This run uses the IHP SG13G2 PDK with a modified .lib file. The gates' delay, capacitance and power values were changed, so the results differ from those of the original IHP SG13G2. The other PDK files (.lef, .gds, wire RC) are unchanged.

File: config.mk
export PLATFORM = ihp-sg13g2
export DESIGN_NAME = conv_stream_driver
export DESIGN_NICKNAME = d
export VERILOG_FILES = /design/src/rtl/conv_stream_driver.sv
export SDC_FILE = /design/constraint.sdc
export NUM_CORES = 1
export LEC_CHECK = 0
export BUFFER_PORTS_ARGS = -buffer_cell sg13g2_buf_2
export CORE_MARGIN = 35
export CORE_UTILIZATION = 30
export DETAILED_ROUTE_END_ITERATION = 8
export GPL_ROUTABILITY_DRIVEN = 0
export LIB_FILES = /design/modified/sg13g2_stdcell_typ_1p20V_25C.lib
export PLACE_DENSITY = 0.53
export RECOVER_POWER = 50
export SLEW_MARGIN = 10
export SYNTH_ARGS = -nofsm -noshare
export SYNTH_HDL_FRONTEND = slang
export SYNTH_SLANG_ARGS = --single-unit
File: constraint.sdc
create_clock -name clk -period 1 [get_ports clk]
set_input_delay 0.05 -clock clk [delete_from_list [all_inputs] [get_ports clk]]
set_output_delay 0.05 -clock clk [all_outputs]
set_load 0.1 [all_outputs]
File: src/rtl/conv_stream_driver.sv
// Streams a loaded x buffer into a convolver and captures its results.
// Runs are started with a pulse; results are read back with one cycle latency.
module conv_stream_driver #(
  parameter int WIDTH = 8,
  parameter int LENX  = 8,
  parameter int LENF  = 4,
  parameter int ADDRX = 3,
  parameter int ADDRY = 3
) (
  input  logic                    clk,
  input  logic                    reset,
  input  logic                    ld_en,
  input  logic [ADDRX-1:0]        ld_addr,
  input  logic signed [WIDTH-1:0] ld_data,
  input  logic                    start,
  output logic signed [WIDTH-1:0] m_data_out_x,
  output logic                    m_valid_x,
  input  logic                    m_ready_x,
  input  logic signed [WIDTH-1:0] s_data_in_y,
  input  logic                    s_valid_y,
  output logic                    s_ready_y,
  input  logic [ADDRY-1:0]        rd_addr,
  output logic signed [WIDTH-1:0] rd_data,
  output logic                    busy,
  output logic                    done
);

  localparam int LENY = LENX - LENF + 1;
  localparam int TXW  = $clog2(LENX + 1);
  localparam int RXW  = $clog2(LENY + 1);

  typedef enum logic [1:0] {
    IDLE,
    RUN,
    DONE
  } state_t;

  state_t state_q, state_d;

  logic [TXW-1:0] tx_cnt_q, tx_cnt_d;
  logic [RXW-1:0] rx_cnt_q, rx_cnt_d;

  logic signed [WIDTH-1:0] rd_data_q, rd_data_d;
  logic signed [WIDTH-1:0] xbuf_q [LENX];
  logic signed [WIDTH-1:0] ybuf_q [LENY];

  logic run, x_hs, y_hs, ld_we;

  always_comb begin
    run          = (state_q == RUN);
    m_valid_x    = run && (int'(tx_cnt_q) < LENX);
    s_ready_y    = run && (int'(rx_cnt_q) < LENY);
    m_data_out_x = '0;
    if (m_valid_x) m_data_out_x = xbuf_q[tx_cnt_q[ADDRX-1:0]];
    x_hs  = m_valid_x && m_ready_x;
    y_hs  = s_valid_y && s_ready_y;
    ld_we = ld_en && !run;
    busy  = run;
    done  = (state_q == DONE);
    rd_data = rd_data_q;
  end

  always_comb begin
    state_d  = state_q;
    tx_cnt_d = tx_cnt_q;
    rx_cnt_d = rx_cnt_q;
    unique case (state_q)
      IDLE, DONE: begin
        if (start) begin
          state_d  = RUN;
          tx_cnt_d = '0;
          rx_cnt_d = '0;
        end
      end
      RUN: begin
        if (x_hs) tx_cnt_d = tx_cnt_q + TXW'(1);
        if (y_hs) rx_cnt_d = rx_cnt_q + RXW'(1);
        // Both counters already saturated: this edge closes the run.
        if (int'(tx_cnt_q) == LENX && int'(rx_cnt_q) == LENY)
          state_d = DONE;
      end
      default: state_d = IDLE;
    endcase
  end

  always_comb begin
    rd_data_d = '0;
    if (int'(rd_addr) < LENY) rd_data_d = ybuf_q[rd_addr];
  end

  always_ff @(posedge clk or negedge reset) begin
    if (!reset) begin
      state_q   <= IDLE;
      tx_cnt_q  <= '0;
      rx_cnt_q  <= '0;
      rd_data_q <= '0;
    end else begin
      state_q   <= state_d;
      tx_cnt_q  <= tx_cnt_d;
      rx_cnt_q  <= rx_cnt_d;
      rd_data_q <= rd_data_d;
    end
  end

  // Buffers keep their contents across reset.
  always_ff @(posedge clk) begin
    if (ld_we) xbuf_q[ld_addr] <= ld_data;
  end

  always_ff @(posedge clk) begin
    if (y_hs) ybuf_q[rx_cnt_q[ADDRY-1:0]] <= s_data_in_y;
  end

endmodule

File: ihp-sg13g2_excerpts/config.mk
# Some lines of ihp-sg13g2/config.mk
# The design's config.mk overrides what is set with ?=.
export DONT_USE_CELLS += \
sg13g2_lgcp_1 \
sg13g2_sighold \
sg13g2_slgcp_1 \
sg13g2_dfrbp_2
export CORE_MARGIN ?= 17.5
export PLACE_DENSITY ?= 0.65
export MIN_ROUTING_LAYER    ?= Metal2
export MAX_ROUTING_LAYER    ?= Metal5
File: ihp-sg13g2_excerpts/tech.lef
# Some lines of ihp-sg13g2/lef/sg13g2_tech.lef
LAYER Metal1
  TYPE ROUTING ;
  DIRECTION HORIZONTAL ;
  PITCH 0.42 ;
  WIDTH 0.16 ;
END Metal1
LAYER Metal2
  TYPE ROUTING ;
  DIRECTION VERTICAL ;
  PITCH 0.48 ;
  WIDTH 0.20 ;
END Metal2
LAYER Metal3
  TYPE ROUTING ;
  DIRECTION HORIZONTAL ;
  PITCH 0.42 ;
  WIDTH 0.20 ;
END Metal3
LAYER Metal4
  TYPE ROUTING ;
  DIRECTION VERTICAL ;
  PITCH 0.48 ;
  WIDTH 0.20 ;
END Metal4
LAYER Metal5
  TYPE ROUTING ;
  DIRECTION HORIZONTAL ;
  PITCH 0.42 ;
  WIDTH 0.20 ;
END Metal5
# Some lines of ihp-sg13g2/lef/sg13g2_stdcell.lef
SITE CoreSite
  CLASS CORE ;
  SIZE 0.48 BY 3.78 ;
END CoreSite
File: ihp-sg13g2_excerpts/setRC.tcl
# Some lines of ihp-sg13g2/setRC.tcl
# kohm/um and pF/um, for estimates until the routed wires are extracted.
set_layer_rc -layer Metal2 -resistance 2.53519E-03 -capacitance 1.69121E-04
set_layer_rc -layer Metal3 -resistance 1.54329E-03 -capacitance 1.82832E-04
set_layer_rc -layer Metal4 -resistance 6.31424E-04 -capacitance 1.66454E-04
set_layer_rc -layer Metal5 -resistance 6.84051E-04 -capacitance 8.57431E-05
set_wire_rc -signal -resistance 2.07259E-03 -capacitance 1.73072E-04
set_wire_rc -clock -resistance 2.48603E-03 -capacitance 1.44812E-04
File: ihp-sg13g2_excerpts/modified/cells.lib
/* modified .lib (not the original values) */
/* Excerpt of the modified library that the flow read. It holds, for a selection of cell families,
   the type with the most total area after synthesis of the first run. Some cells of the worst setup
   path after synthesis of the first run are included. Delay tables are given for some arcs of that
   path, cut to the rows and columns near its slews and loads. Of an arc's conditions, only those
   that set its delay on the path are kept. Further tables are examples, with their first few index
   points only. Other cells, attributes and tables are omitted. */
/* /design/modified/sg13g2_stdcell_typ_1p20V_25C.lib (modified) */
library (sg13g2_stdcell_typ_1p20V_25C) {
  delay_model : table_lookup;
  capacitive_load_unit (1,pf);
  leakage_power_unit : "1pW";
  time_unit : "1ns";
  voltage_unit : "1V";
  input_threshold_pct_fall : 50;
  input_threshold_pct_rise : 50;
  nom_voltage : 1.2;
  output_threshold_pct_fall : 50;
  output_threshold_pct_rise : 50;
  slew_lower_threshold_pct_fall : 20;
  slew_lower_threshold_pct_rise : 20;
  slew_upper_threshold_pct_fall : 80;
  slew_upper_threshold_pct_rise : 80;
  power_lut_template (POWER_7x7ds1) {
    variable_1 : input_transition_time;
    variable_2 : total_output_net_capacitance;
  }
  lu_table_template (TIMING_DELAY_7x7ds1) {
    variable_1 : input_net_transition;
    variable_2 : total_output_net_capacitance;
  }
  power_lut_template (passive_POWER_7x1ds1) {
    variable_1 : input_transition_time;
  }
  cell (sg13g2_a21o_1) {
    area : 12.7008;
    pin (X) {
      direction : "output";
      function : "((A1*A2)+B1)";
      timing () {
        related_pin : "A2";
        timing_sense : positive_unate;
        timing_type : combinational;
        when : "!B1";
        cell_fall (TIMING_DELAY_7x7ds1) {
          index_1 ("0.0186, 0.0966");
          index_2 ("0.001, 0.0234");
          values ( \
            "0.0623429, 0.10232", \
            "0.0817185, 0.122104" \
          );
        }
      }
    }
    pin (A1) {
      direction : "input";
      capacitance : 0.00266323;
      rise_capacitance : 0.00265578;
      fall_capacitance : 0.00267069;
    }
    pin (A2) {
      direction : "input";
      capacitance : 0.00275119;
      rise_capacitance : 0.00279436;
      fall_capacitance : 0.00270801;
    }
    pin (B1) {
      direction : "input";
      capacitance : 0.002579;
      rise_capacitance : 0.00264204;
      fall_capacitance : 0.00251596;
    }
  }
  cell (sg13g2_a221oi_1) {
    area : 14.5152;
    pin (Y) {
      direction : "output";
      function : "!((A1*A2)+(B1*B2)+C1)";
      timing () {
        related_pin : "A2";
        timing_sense : negative_unate;
        timing_type : combinational;
        when : "(A1 * B1 * !B2 * !C1)";
        cell_rise (TIMING_DELAY_7x7ds1) {
          index_1 ("0.0186, 0.0966");
          index_2 ("0.0648, 0.108");
          values ( \
            "0.422929, 0.657981", \
            "0.442939, 0.6781" \
          );
        }
      }
    }
    pin (A1) {
      direction : "input";
      capacitance : 0.00290722;
      rise_capacitance : 0.00288242;
      fall_capacitance : 0.00293201;
    }
    pin (A2) {
      direction : "input";
      capacitance : 0.00294242;
      rise_capacitance : 0.00298974;
      fall_capacitance : 0.00289511;
    }
    pin (B1) {
      direction : "input";
      capacitance : 0.00286604;
      rise_capacitance : 0.00285789;
      fall_capacitance : 0.00287419;
    }
    pin (B2) {
      direction : "input";
      capacitance : 0.00296018;
      rise_capacitance : 0.00302354;
      fall_capacitance : 0.00289682;
    }
    pin (C1) {
      direction : "input";
      capacitance : 0.00279878;
      rise_capacitance : 0.0028747;
      fall_capacitance : 0.00272286;
    }
  }
  cell (sg13g2_a22oi_1) {
    area : 10.8486;
    cell_leakage_power : 137.476;
    pin (Y) {
      direction : "output";
      function : "!((A1*A2)+(B1*B2))";
    }
    pin (A1) {
      direction : "input";
      capacitance : 0.00304154;
      rise_capacitance : 0.00301896;
      fall_capacitance : 0.00306412;
    }
    pin (A2) {
      direction : "input";
      capacitance : 0.00303378;
      rise_capacitance : 0.00308412;
      fall_capacitance : 0.00298344;
    }
    pin (B1) {
      direction : "input";
      capacitance : 0.00297711;
      rise_capacitance : 0.00311155;
      fall_capacitance : 0.00284269;
    }
    pin (B2) {
      direction : "input";
      capacitance : 0.00295508;
      rise_capacitance : 0.00301721;
      fall_capacitance : 0.00289296;
    }
  }
  cell (sg13g2_and3_1) {
    area : 12.7008;
    cell_leakage_power : 80.6641;
    pin (X) {
      direction : "output";
      function : "(A*B*C)";
      timing () {
        related_pin : "A";
        timing_sense : positive_unate;
        timing_type : combinational;
        cell_rise (TIMING_DELAY_7x7ds1) {
          index_1 ("0.0186, 0.0966");
          index_2 ("0.001, 0.0234, 0.039");
          values ( \
            "0.0854054, 0.157233, 0.198997", \
            "0.115615, 0.187927, 0.229966" \
          );
        }
      }
    }
    pin (A) {
      direction : "input";
      capacitance : 0.00240893;
      rise_capacitance : 0.00240217;
      fall_capacitance : 0.00241569;
    }
    pin (B) {
      direction : "input";
      capacitance : 0.00238869;
      rise_capacitance : 0.0024287;
      fall_capacitance : 0.00234868;
    }
    pin (C) {
      direction : "input";
      capacitance : 0.00239636;
      rise_capacitance : 0.00244778;
      fall_capacitance : 0.00234493;
    }
  }
  cell (sg13g2_buf_2) {
    area : 9.072;
    cell_leakage_power : 137.974;
    pin (X) {
      direction : "output";
      function : "A";
      timing () {
        related_pin : "A";
        timing_sense : positive_unate;
        timing_type : combinational;
        cell_rise (TIMING_DELAY_7x7ds1) {
          index_1 ("0.0186, 0.0966");
          index_2 ("0.001, 0.0468");
          values ( \
            "0.0560683, 0.126202", \
            "0.0935084, 0.164723" \
          );
        }
      }
    }
    pin (A) {
      direction : "input";
      capacitance : 0.00309073;
      rise_capacitance : 0.00314234;
      fall_capacitance : 0.00303911;
    }
  }
  cell (sg13g2_buf_4) {
    area : 14.5152;
    pin (X) {
      direction : "output";
      function : "A";
      timing () {
        related_pin : "A";
        timing_sense : positive_unate;
        timing_type : combinational;
        cell_rise (TIMING_DELAY_7x7ds1) {
          index_1 ("0.0186, 0.0966");
          index_2 ("0.001, 0.0936, 0.156");
          values ( \
            "0.0708627, 0.146472, 0.190494", \
            "0.112562, 0.189354, 0.233147" \
          );
        }
      }
    }
    pin (A) {
      direction : "input";
      capacitance : 0.00436854;
      rise_capacitance : 0.00455386;
      fall_capacitance : 0.00418323;
    }
  }
  cell (sg13g2_dfrbpq_1) {
    area : 48.9888;
    cell_leakage_power : 387.992;
    pin (Q) {
      direction : "output";
      function : "IQ";
      timing () {
        related_pin : "CLK";
        timing_sense : non_unate;
        timing_type : rising_edge;
        cell_rise (TIMING_DELAY_7x7ds1) {
          index_1 ("0.0186, 0.0966, 0.174");
          index_2 ("0.001, 0.0234");
          values ( \
            "0.0969134, 0.137365", \
            "0.120207, 0.161015", \
            "0.136122, 0.176855" \
          );
        }
      }
    }
    pin (CLK) {
      direction : "input";
      capacitance : 0.00232653;
      rise_capacitance : 0.00249425;
      fall_capacitance : 0.00213085;
      internal_power () {
        rise_power (passive_POWER_7x1ds1) {
          index_1 ("0.0186, 0.0966, 0.174");
          values ( \
            "0.012041, 0.0116199, 0.0116487" \
          );
        }
      }
    }
    pin (D) {
      direction : "input";
      capacitance : 0.00119248;
      rise_capacitance : 0.00118401;
      fall_capacitance : 0.00120096;
    }
    pin (RESET_B) {
      direction : "input";
      capacitance : 0.00427279;
      rise_capacitance : 0.00428114;
      fall_capacitance : 0.00426584;
    }
    ff (IQ,IQN) {
      clear : "RESET_B'";
      clocked_on : "CLK";
      next_state : "D";
    }
  }
  cell (sg13g2_inv_1) {
    area : 5.4432;
    cell_leakage_power : 61.1131;
    pin (Y) {
      direction : "output";
      function : "!(A)";
      timing () {
        related_pin : "A";
        timing_sense : negative_unate;
        timing_type : combinational;
        cell_rise (TIMING_DELAY_7x7ds1) {
          index_1 ("0.0186, 0.0966");
          index_2 ("0.001, 0.0234");
          values ( \
            "0.0127501, 0.0526361", \
            "0.0246967, 0.078975" \
          );
        }
      }
    }
    pin (A) {
      direction : "input";
      capacitance : 0.00352696;
      rise_capacitance : 0.00359062;
      fall_capacitance : 0.00346332;
    }
  }
  cell (sg13g2_mux2_1) {
    area : 18.144;
    cell_leakage_power : 167.511;
    pin (X) {
      direction : "output";
      function : "(!S*A0)+(S*A1)";
      timing () {
        related_pin : "A0";
        timing_sense : positive_unate;
        timing_type : combinational;
        cell_rise (TIMING_DELAY_7x7ds1) {
          index_1 ("0.0186, 0.0966, 0.174");
          index_2 ("0.001, 0.0234, 0.039");
          values ( \
            "0.0505456, 0.0957274, 0.124127", \
            "0.0732667, 0.118661, 0.147123", \
            "0.0887282, 0.134694, 0.163247" \
          );
        }
      }
      internal_power () {
        related_pin : "S";
        rise_power (POWER_7x7ds1) {
          index_1 ("0.0186, 0.0966, 0.174");
          index_2 ("0.001, 0.0234, 0.039");
          values ( \
            "0.00762449, 0.00794419, 0.00796729", \
            "0.00754776, 0.00785125, 0.00790031", \
            "0.00752155, 0.00776557, 0.00781732" \
          );
        }
      }
    }
    pin (A0) {
      direction : "input";
      capacitance : 0.00275274;
      rise_capacitance : 0.00279478;
      fall_capacitance : 0.0027107;
    }
    pin (A1) {
      direction : "input";
      capacitance : 0.00285576;
      rise_capacitance : 0.00289763;
      fall_capacitance : 0.0028139;
    }
    pin (S) {
      direction : "input";
      capacitance : 0.00499981;
      rise_capacitance : 0.00504562;
      fall_capacitance : 0.00495399;
    }
  }
  cell (sg13g2_nand2b_1) {
    area : 9.072;
    cell_leakage_power : 87.4602;
    pin (Y) {
      direction : "output";
      function : "!(!A_N*B)";
      timing () {
        related_pin : "A_N";
        timing_sense : positive_unate;
        timing_type : combinational;
        cell_rise (TIMING_DELAY_7x7ds1) {
          index_1 ("0.0186, 0.0966");
          index_2 ("0.001, 0.0234");
          values ( \
            "0.0343793, 0.0775916", \
            "0.0563911, 0.0999801" \
          );
        }
      }
    }
    pin (A_N) {
      direction : "input";
      capacitance : 0.00186101;
      rise_capacitance : 0.00188584;
      fall_capacitance : 0.00183618;
    }
    pin (B) {
      direction : "input";
      capacitance : 0.00251106;
      rise_capacitance : 0.00260928;
      fall_capacitance : 0.00241284;
    }
  }
  cell (sg13g2_nor3_2) {
    area : 16.3296;
    cell_leakage_power : 198.71;
    pin (Y) {
      direction : "output";
      function : "!(A+B+C)";
      timing () {
        related_pin : "A";
        timing_sense : negative_unate;
        timing_type : combinational;
        cell_rise (TIMING_DELAY_7x7ds1) {
          index_1 ("0.0186, 0.0966");
          index_2 ("0.001, 0.0468, 0.078");
          values ( \
            "0.0740096, 0.290984, 0.436539", \
            "0.100584, 0.319983, 0.466065" \
          );
        }
      }
    }
    pin (A) {
      direction : "input";
      capacitance : 0.00466535;
      rise_capacitance : 0.00461207;
      fall_capacitance : 0.00471863;
    }
    pin (B) {
      direction : "input";
      capacitance : 0.00465896;
      rise_capacitance : 0.00465762;
      fall_capacitance : 0.00466029;
    }
    pin (C) {
      direction : "input";
      capacitance : 0.0045132;
      rise_capacitance : 0.00465195;
      fall_capacitance : 0.00437444;
    }
  }
  cell (sg13g2_o21ai_1) {
    area : 9.072;
    cell_leakage_power : 106.378;
    pin (Y) {
      direction : "output";
      function : "!((A1+A2)*B1)";
      timing () {
        related_pin : "A1";
        timing_sense : negative_unate;
        timing_type : combinational;
        cell_fall (TIMING_DELAY_7x7ds1) {
          index_1 ("0.0186, 0.0966");
          index_2 ("0.001, 0.0234, 0.039");
          values ( \
            "0.0319765, 0.097555, 0.142206", \
            "0.0505164, 0.121823, 0.166797" \
          );
        }
      }
      internal_power () {
        related_pin : "B1";
        rise_power (POWER_7x7ds1) {
          index_1 ("0.0186, 0.0966");
          index_2 ("0.001, 0.0234, 0.039");
          values ( \
            "0.00167436, 0.0021821, 0.00217457", \
            "0.00152273, 0.00194875, 0.00198728" \
          );
        }
      }
    }
    pin (A1) {
      direction : "input";
      capacitance : 0.00296696;
      rise_capacitance : 0.00304848;
      fall_capacitance : 0.00288545;
    }
    pin (A2) {
      direction : "input";
      capacitance : 0.00293973;
      rise_capacitance : 0.00310424;
      fall_capacitance : 0.00277522;
    }
    pin (B1) {
      direction : "input";
      capacitance : 0.00282447;
      rise_capacitance : 0.00290367;
      fall_capacitance : 0.00274528;
    }
  }
  cell (sg13g2_or2_1) {
    area : 9.072;
    cell_leakage_power : 75.8307;
    pin (X) {
      direction : "output";
      function : "(A+B)";
      timing () {
        related_pin : "A";
        timing_sense : positive_unate;
        timing_type : combinational;
        cell_rise (TIMING_DELAY_7x7ds1) {
          index_1 ("0.0186, 0.0966, 0.174");
          index_2 ("0.001, 0.0234");
          values ( \
            "0.0496027, 0.10766", \
            "0.0823068, 0.140825", \
            "0.103397, 0.16268" \
          );
        }
      }
    }
    pin (A) {
      direction : "input";
      capacitance : 0.00219719;
      rise_capacitance : 0.00218878;
      fall_capacitance : 0.00220559;
    }
    pin (B) {
      direction : "input";
      capacitance : 0.00204444;
      rise_capacitance : 0.00209057;
      fall_capacitance : 0.00199829;
    }
  }
  cell (sg13g2_tiehi) {
    area : 7.2576;
    cell_leakage_power : 31.3557;
    pin (L_HI) {
      direction : "output";
      function : "1";
    }
  }
  cell (sg13g2_xor2_1) {
    area : 14.5152;
    cell_leakage_power : 184.817;
    pin (X) {
      direction : "output";
      function : "(A^B)";
      timing () {
        related_pin : "A";
        timing_sense : non_unate;
        timing_type : combinational;
        cell_rise (TIMING_DELAY_7x7ds1) {
          index_1 ("0.0186, 0.0966");
          index_2 ("0.001, 0.0234, 0.039");
          values ( \
            "0.0458064, 0.14872, 0.219206", \
            "0.0681249, 0.174538, 0.245253" \
          );
        }
      }
    }
    pin (A) {
      direction : "input";
      capacitance : 0.0052282;
      rise_capacitance : 0.00529042;
      fall_capacitance : 0.00516596;
    }
    pin (B) {
      direction : "input";
      capacitance : 0.00467341;
      rise_capacitance : 0.00474726;
      fall_capacitance : 0.00459955;
    }
  }
}
(results with the modified .lib)
## Use of the excerpt's cells after synthesis of the first run

Cells by type:

| cell | number | total area (um^2) |
|---|---|---|
| dfrbpq_1 | 121 | 5,927.6 |
| mux2_1 | 125 | 2,268.0 |
| o21ai_1 | 38 | 344.7 |
| nand2b_1 | 21 | 190.5 |
| a22oi_1 | 16 | 173.6 |
| buf_2 | 17 | 154.2 |
| buf_4 | 8 | 116.1 |
| a21o_1 | 8 | 101.6 |
| nor3_2 | 6 | 98.0 |
| a221oi_1 | 6 | 87.1 |
| inv_1 | 12 | 65.3 |
| and3_1 | 4 | 50.8 |
| or2_1 | 2 | 18.1 |
| xor2_1 | 1 | 14.5 |
| tiehi | 1 | 7.3 |
| types not in the excerpt (19) | 77 | 816.5 |
| all cells | 463 | 10,434.0 |

## Slew, load and delay along the worst setup path after synthesis of the first run

OpenSTA, ideal clock, no wires.

- Kind: register to output
- Clock arrival at the launching flip-flop: 0.0000 ns

Arcs:

| cell | timing arc | transitions | input transition (ns) | load (pF) | arc delay (ns) |
|---|---|---|---|---|---|
| dfrbpq_1 | CLK -> Q | rise -> rise | 0.0000 | 0.0031 | 0.0952 |
| buf_2 | A -> X | rise -> rise | 0.0157 | 0.0205 | 0.0846 |
| buf_4 | A -> X | rise -> rise | 0.0528 | 0.0326 | 0.1152 |
| buf_8 | A -> X | rise -> rise | 0.0502 | 0.0286 | 0.0821 |
| o21ai_1 | A1 -> Y | rise -> fall | 0.0291 | 0.0027 | 0.0395 |
| a21o_1 | A2 -> X | fall -> fall | 0.0259 | 0.0029 | 0.0675 |
| a221oi_1 | A2 -> Y | fall -> rise | 0.0169 | 0.1000 | 0.6140 |

- Arrival time: 1.0981 ns
- Data required time: 0.9500 ns
- Slack: -0.1481 ns

(results with the modified .lib)
==> results of run 1 <==
-- worst paths after layout --
check	start	endpoint	slack, ps	cells past startpoint
max in group asynchronous	reset	rx_cnt_q[1]	510	3
hold / removal	xbuf_q[0][6]	xbuf_q[0][6]	190	2
setup reg to reg	state_q[1]	xbuf_q[0][7]	-110	8
min in group asynchronous	reset	state_q[0]	260	2
setup / recovery	tx_cnt_q[1]	m_data_out_x[7]	-240	6
hold reg to reg	xbuf_q[0][6]	xbuf_q[0][6]	190	2
-- Yosys cell counts, drive strengths merged --
| cell type | count | share of area |
|---|---|---|
| buf | 40 | 0.043 |
| nor2b | 5 | 0.0043 |
| a221oi | 6 | 0.0083 |
| dfrbpq | 121 | 0.57 |
| and3 | 4 | 0.0049 |
| or3 | 1 | 0.0012 |
| nor3 | 8 | 0.011 |
| o21ai | 38 | 0.033 |
| nand3 | 2 | 0.0017 |
| nand4 | 1 | 0.0010 |
| inv | 13 | 0.0080 |
| tiehi | 1 | 0.00070 |
| nand2b | 24 | 0.022 |
| nor2 | 10 | 0.0080 |
| and4 | 1 | 0.0014 |
| and2 | 4 | 0.0035 |
| or2 | 2 | 0.0017 |
| mux2 | 125 | 0.22 |
| a21oi | 3 | 0.0026 |
| nand3b | 2 | 0.0024 |
| a21o | 8 | 0.0097 |
| xor2 | 1 | 0.0014 |
| a22oi | 16 | 0.017 |
| nand2 | 21 | 0.015 |
| mux4 | 1 | 0.0037 |
| nor4 | 5 | 0.0094 |
-- what timing repair did --
action                                 4_1_cts  5_1_grt
resized for setup                           29        9
endpoints found under the hold margin      130        0
pin swaps                                    7        4
setup buffers                                8        5
hold buffers                                29        0
setup endpoints to repair                    9       13
-- power by group through the flow --
stage | logic [mW] | clock network (mW) | registers, mW
2_1_floorplan | 4.07 | 0 | 11.5
3_3_place_gp | 5.87 | 0 | 11.5
3_5_place_dp | 5.90 | 0 | 11.5
4_1_cts | 6.35 | 5.08 | 11.5
5_1_grt | 6.84 | 5.34 | 11.7
6_report | 6.38 | 5.01 | 11.5
-- registers in the layout, summed over array words and instances, names as in the netlist --
| register | count |
|---|---|
| rd_data | 8 |
| rx_cnt_q | 3 |
| state_q | 2 |
| tx_cnt_q | 4 |
| xbuf_q | 64 |
| ybuf_q | 40 |
-- final cells by class --
type	instances	area share
Multi-Input combinational cell	288	0.278
Sequential cell	121	0.418
Timing Repair Buffer	132	0.135
Clock buffer	56	0.109
Tie cell	104	0.0531
Inverter	13	0.00677
-- layer usage --
metal	track usage	wire length [microns]
Metal4	0	180
Metal2	0.106	11700
Metal3	0.0691	9100
Metal5	0	0
-- logic make-up after synthesis --
group / count (synthesis) / share of synthesized area
mux: 126 / 0.221
flops: 121 / 0.568
simple gates: 90 / 0.0878
compound gates: 71 / 0.0704
buf+inv: 53 / 0.0506
xor+xnor: 1 / 0.00139
other cells: 1 / 0.000696
-- stage by stage --
stage / worst slack, ps / instance area, sq um / cells
floorplan: -79.9 / 11300 / 566
global placement: 81.3 / 11900 / 617
detailed placement: 83.8 / 11900 / 617
CTS: -267 / 14200 / 710
global route: -320 / 14200 / 714
finish: -240 / 14200 / 714
-- worst reg2reg max path, stage by stage (launching register included) --
cell and delay, ps:
dfrbpq_1 110, nand2b_2 80, inv_8 20, buf_1 140, nor4_1 180, buf_1 240, buf_1 200, nand2_1 50
o21ai_1 30
==> results.cfg, run 1 <==
[status]
status = finished with violations
violations = fanout limit, setup timing

[floorplan]
die_area_sq_um = 65800
io_pins = 48
initial_core_util = 0.309
die_h_microns = 257
rows = 48
core-area_sq_um = 33800
tap_cells = 0
fp.dieW_microns = 257

[sta]
fmaxAchievable_mhz = 807
whs_ps = 189
setup-tns-final_ps = -2200
setup_violations = 15
post-route-min-period_ps = 1240
fin_skew_ps = 7.41
grt_setup_unrepaired = true
slew_viol_final = 0
slew-limit-headroom = 0.865
period_share = 1.24
hold_viol = 0
drv_fanout = 1
setup_ws_ps = -240
tightest_slew_ps = 338

[global_route]
overflow = 0
first_global_vias = 4396
grt_max_degree = 17
antenna_found_initial = 0
grt_pass1_wl_mm = 31.8
grt_use_total = 0.0429

[clocking]
clkTransAtPathRegs_ps = 20
cts_root_buf = buf_8
cts_tree = built
clk_latency_ps = 390
cts_buffer_depth = 3
cts.sinks = 121
h-tree-depth = 5
cts_buffers = 49

[placement]
portBuffers = 47
hpwlAfterDp_mm = 15.0

[setup_path]
cp.required_ps = 950
path_buf_inv = 3
cp-start-kind = flip-flop
endpoint_kind = output pin
criticalPathCategory = flip-flop to output pin
crit_slowest_cell = a221oi_1
cp.arrival_ps = 1190
cp_common_cell = buf_16
cp_top_family = buffers and inverters
critPathMaxStageDelay_ps = 210
worstPathMaxFanout = 7
crit_chain = buf_8 > buf_16 > mux2_1 > a22oi_1 > a221oi_1 > buf_16

[power]
ir_drop_mv = 23.9
p_leak_nw = 774
p_int_mw = 16.7
power_mw = 22.9
switching_share = 0.269
p_seq_frac = 0.502
power_density_nw_per_um2 = 1610
power.share.combinational = 0.279
p_sw_mw = 6.15
pwr-share-clk = 0.219

[final_layout]
utilization = 0.420
multi_input_area_sq_um = 3940
nets = 737
layout-drive-gt1-share = 0.202
final_cell_mix = mux2_1, dfrbpq_1, tiehi, buf_2, buf_8
syn_to_final_growth_pct = 36.1
antenna_cells = 0
mostFrequentLayoutCell = mux2_1
fill_cells = 1983
seqCellArea_sq_um = 5930

[detailed_routing]
dr.pass1.iters = 4
drc = 0
initialDrtViolationCount = 171
viasPerCell = 5.64
totalWireLength_mm = 21.0
ant_nets = 0
num_vias = 4025
wire_per_inst_microns = 29.4

[synthesis]
synthCells = 463
synth_area_per_cell_sq_um = 22.5
ys_ff_latch = 121
ys_seq_area_frac = 0.568
yosysWarnings = 1
synth_area_sq_um = 10400
ys_types = 34

[run]
max_cap_viol_count = 0

[worst_hold_path]
hp-class = flip-flop to flip-flop
Note: power is estimated with default switching activity, not from simulation.
==> run 2, diff against run 1 <==
--- a/config.mk
+++ b/config.mk
@@ -8,11 +8,13 @@
 export BUFFER_PORTS_ARGS = -buffer_cell sg13g2_buf_2
 export CORE_MARGIN = 35
 export CORE_UTILIZATION = 30
+export CTS_BUF_LIST = sg13g2_buf_2 sg13g2_buf_4 sg13g2_buf_8
 export DETAILED_ROUTE_END_ITERATION = 8
 export GPL_ROUTABILITY_DRIVEN = 0
 export LIB_FILES = /design/modified/sg13g2_stdcell_typ_1p20V_25C.lib
 export PLACE_DENSITY = 0.53
 export RECOVER_POWER = 50
+export SKIP_CTS_REPAIR_TIMING = 1
 export SLEW_MARGIN = 10
 export SYNTH_ARGS = -nofsm -noshare
 export SYNTH_HDL_FRONTEND = slang
(results with the modified .lib)
==> results.cfg, run 2 (synthesis gave the netlist of run 1 again) <==
[global_route]
antenna_found_initial = 0
first_global_vias = 4276
overflow = 0
grt_use_total = 0.0426
grt_max_degree = 17
grt_pass1_wl_mm = 31.4

[detailed_routing]
drc = 0
initialDrtViolationCount = 196
viasPerCell = 5.68
ant_nets = 0
wire_per_inst_microns = 29.7
dr_wl_metal4_microns = 217
totalWireLength_mm = 20.8
dr.pass1.iters = 4
wl_metal2_mm = 11.5
wl_metal3_mm = 9.09
num_vias = 3974

[status]
violations = fanout limit, setup timing
status = finished with violations

[clocking]
cts_buffer_depth = 3
cts.sinks = 121
h-tree-depth = 5
cts_buffers = 49
cts_root_buf = buf_8
clkTransAtPathRegs_ps = 20
cts_tree = built
clk_latency_ps = 320

[final_layout]
antenna_cells = 0
nets = 723
mostFrequentLayoutCell = mux2_1
final_cell_mix = mux2_1, dfrbpq_1, tiehi, buf_8, buf_2
largest_reg_flops = 64
syn_to_final_growth_pct = 29.8
largest-register = xbuf_q
fin_cells = 700
layout-drive-gt1-share = 0.200

[run]
max_cap_viol_count = 0

[setup_path]
criticalPathCategory = flip-flop to output pin
cp.required_ps = 950
cp-start-kind = flip-flop
cp.arrival_ps = 1100
critPathLaunch = tx_cnt_q[1]
worstPathMaxFanout = 7
r2r-start = state_q[1]
r2r.worst_path.cells = 7
endpoint_kind = output pin

[power]
p_seq_frac = 0.531
ir_drop_mv = 17.0
p_sw_mw = 5.82
p_leak_nw = 780
switching_share = 0.269
pwr-share-clk = 0.188
p_int_mw = 15.8
power_density_nw_per_um2 = 1600
power.share.combinational = 0.281

[sta]
slew-limit-headroom = 0.825
slew_viol_final = 0
fin_skew_ps = 5.74
fmaxAchievable_mhz = 867
setup-tns-final_ps = -1040
drv_fanout = 1
hold_viol = 0
setup_violations = 8
whs_ps = 60.5
tightest_slew_ps = 438
period_share = 1.15
grt_setup_unrepaired = true
setup_ws_ps = -153
post-route-min-period_ps = 1150

[floorplan]
initial_core_util = 0.309
io_pins = 48
die_h_microns = 257
fp.dieW_microns = 257
rows = 48
tap_cells = 0
die_area_sq_um = 65800
core-area_sq_um = 33800

[placement]
dp_worst_setup_slack_ps = 83.8
hpwlAfterDp_mm = 15.0
portBuffers = 47
placed_cells_incl_taps = 617

[worst_hold_path]
hp-class = input port to flip-flop
min-delay-start = rd_addr[2]
whs_path_depth = 4
-- run 2: final cells by class --
class / count / area [sq um]
clock buffers: 56 / 1220
fillers: 2031 / 20200
inverters: 13 / 85.3
multi-input cells: 288 / 3950
flip-flops and latches: 121 / 5930
tie cells: 104 / 755
repair buffers: 118 / 1600
-- run 2: through the flow --
step	total power, mW	utilization	area [sq um]
global route	22.6	0.401	13500
finish	21.6	0.401	13500
floorplan	15.5	-	11300
detailed placement	17.4	0.352	11900
global placement	17.3	0.352	11900
CTS	21.6	0.388	13100
-- run 2: per-layer routing --
metal,vias up,global-route usage,share of wire
Metal1,2105,-,-
Metal3,43,0.0685,0.44
Metal5,-,0,0
Metal4,0,0,0.010
Metal2,1826,0.105,0.55
-- run 2: final timing paths --
path                       slack [ps]         endpoint
setup / recovery                 -150  m_data_out_x[7]
hold / removal                     60       rd_data[1]
min in group asynchronous         330       state_q[0]
max in group asynchronous         420      rx_cnt_q[1]
setup reg to reg                   40     xbuf_q[0][7]
hold reg to reg                   190     xbuf_q[0][6]
-- run 2: critical path: stages (launching register included) --
cell and delay [ps]:
dfrbpq_2 130, buf_8 90, buf_8 90, mux2_1 90, a22oi_1 40, a221oi_1 190, buf_16 150
-- run 2: power by group through the flow --
stage,clock (mW),combinational [mW],sequential (mW)
global placement,0,5.87,11.5
detailed placement,0,5.90,11.5
finish,4.06,6.08,11.5
floorplan,0,4.07,11.5
global route,4.38,6.55,11.7
CTS,4.12,5.96,11.5
==> run 3, diff against run 2 <==
--- a/config.mk
+++ b/config.mk
@@ -9,12 +9,14 @@
 export CORE_MARGIN = 35
 export CORE_UTILIZATION = 30
 export CTS_BUF_LIST = sg13g2_buf_2 sg13g2_buf_4 sg13g2_buf_8
+export CTS_CLUSTER_SIZE = 8
 export DETAILED_ROUTE_END_ITERATION = 8
 export GPL_ROUTABILITY_DRIVEN = 0
 export LIB_FILES = /design/modified/sg13g2_stdcell_typ_1p20V_25C.lib
 export PLACE_DENSITY = 0.53
 export RECOVER_POWER = 50
 export SKIP_CTS_REPAIR_TIMING = 1
+export SKIP_LAST_GASP = 1
 export SLEW_MARGIN = 10
 export SYNTH_ARGS = -nofsm -noshare
 export SYNTH_HDL_FRONTEND = slang
(results with the modified .lib)
==> results.cfg, run 3 (synthesis gave the netlist of run 1 again) <==
[status]
status = finished with violations
violations = fanout limit, setup timing

[detailed_routing]
dr.pass1.iters = 4
num_vias = 3974
ant_nets = 0
initialDrtViolationCount = 200
drc = 0
viasPerCell = 5.68
wire_per_inst_microns = 29.7
totalWireLength_mm = 20.8

[sta]
period_share = 1.15
hold_viol = 0
slew_viol_final = 0
grt_setup_unrepaired = true
setup_ws_ps = -153
tightest_slew_ps = 438
drv_fanout = 1
slew-limit-headroom = 0.825
setup-tns-final_ps = -1040
setup_violations = 8
post-route-min-period_ps = 1150
fmaxAchievable_mhz = 867
fin_skew_ps = 5.74

[clocking]
cts_tree = built
clkTransAtPathRegs_ps = 20
cts_buffers = 49
cts_buffer_depth = 3
cts_root_buf = buf_8
clk_latency_ps = 320
cts.sinks = 121
h-tree-depth = 5

[setup_path]
path_buf_inv = 3
critPathMaxStageDelay_ps = 190
crit_chain = buf_8 > buf_8 > mux2_1 > a22oi_1 > a221oi_1 > buf_16
worstPathMaxFanout = 7
crit_slowest_cell = a221oi_1
criticalPathCategory = flip-flop to output pin
cp.arrival_ps = 1100
endpoint_kind = output pin
cp_top_family = buffers and inverters
cp_common_cell = buf_8
r2r-start = state_q[1]
cp.required_ps = 950
critPathLaunch = tx_cnt_q[1]
cp-start-kind = flip-flop

[power]
p_leak_nw = 780
ir_drop_mv = 17.0
power_density_nw_per_um2 = 1600

[final_layout]
layout-drive-gt1-share = 0.199
final_cell_mix = mux2_1, dfrbpq_1, tiehi, buf_8, buf_2
seqCellArea_sq_um = 5930
fin_cells = 700
largest-register = xbuf_q
syn_to_final_growth_pct = 29.8
antenna_cells = 0
nets = 723
multi_input_area_sq_um = 3940
fill_cells = 2032
mostFrequentLayoutCell = mux2_1
largest_reg_flops = 64

[floorplan]
io_pins = 48
core-area_sq_um = 33800
initial_core_util = 0.309
rows = 48
tap_cells = 0
fp.dieW_microns = 257
die_area_sq_um = 65800
die_h_microns = 257

[run]
max_cap_viol_count = 0

[global_route]
overflow = 0
grt_use_total = 0.0426
antenna_found_initial = 0
first_global_vias = 4276
grt_max_degree = 17
grt_pass1_wl_mm = 31.4

[worst_hold_path]
min-delay-start = rd_addr[2]
hp-class = input port to flip-flop

[placement]
hpwlAfterDp_mm = 15.0
placed_cells_incl_taps = 617
portBuffers = 47
run 3: changes by cell type in the layout (fill, tap and decap cells not counted):
| cell | delta |
|---|---|
| mux2_2 | -1 |
| mux2_1 | +1 |
run 3: worst reg2reg max path: stages (launching register included):
cell and delay [ps]:
dfrbpq_1 110, nand2b_2 80, inv_8 20, nor4_1 150
buf_1 240, buf_1 200, nand2_1 50, o21ai_1 30
run 3: worst paths after layout:
path | end | slack [ps] | cells after the start
max | m_data_out_x[7] | -150 | 6
min | rd_data[1] | 60 | 4
min in group asynchronous | state_q[0] | 330 | 2
max reg2reg | xbuf_q[0][7] | 40 | 7
max in group asynchronous | rx_cnt_q[1] | 420 | 3
min reg2reg | xbuf_q[0][6] | 190 | 2
run 3: through the flow:
| stage | hold WS, ps | power, mW | utilization | instance area (sq um) | setup WS [ps] |
|---|---|---|---|---|---|
| 2_1_floorplan | 110 | 15.5 | - | 11300 | -79.9 |
| 3_3_place_gp | 185 | 17.3 | 0.352 | 11900 | 81.3 |
| 3_5_place_dp | 183 | 17.4 | 0.352 | 11900 | 83.8 |
| 4_1_cts | -131 | 21.6 | 0.388 | 13100 | -259 |
| 5_1_grt | 39.2 | 22.6 | 0.401 | 13500 | -233 |
| 6_report | 60.5 | 21.6 | 0.401 | 13500 | -153 |
run 3: report_power, final:
part           internal, mW  switching (mW)  total, mW
Clock                  2.37            1.69       4.06
Sequential             10.7           0.828       11.5
Combinational          2.78            3.30       6.08
Total                  15.8            5.82       21.6
run 3: layer usage:
layer / up-vias / track usage / part of all wire / wire length [microns]
Metal2: 1826 / 0.105 / 0.55 / 11500
Metal1: 2105 / - / - / -
Metal3: 43 / 0.0685 / 0.44 / 9090
Metal4: 0 / 0 / 0.010 / 217
Metal5: - / 0 / 0 / 0
run 3: cell type report:
cell class              instances  share of cell area
tie cells                     104              0.0557
clock buffers                  56              0.0900
repair buffers                118               0.118
multi-input cells             288               0.291
inverters                      13             0.00630
flip-flops and latches        121               0.438
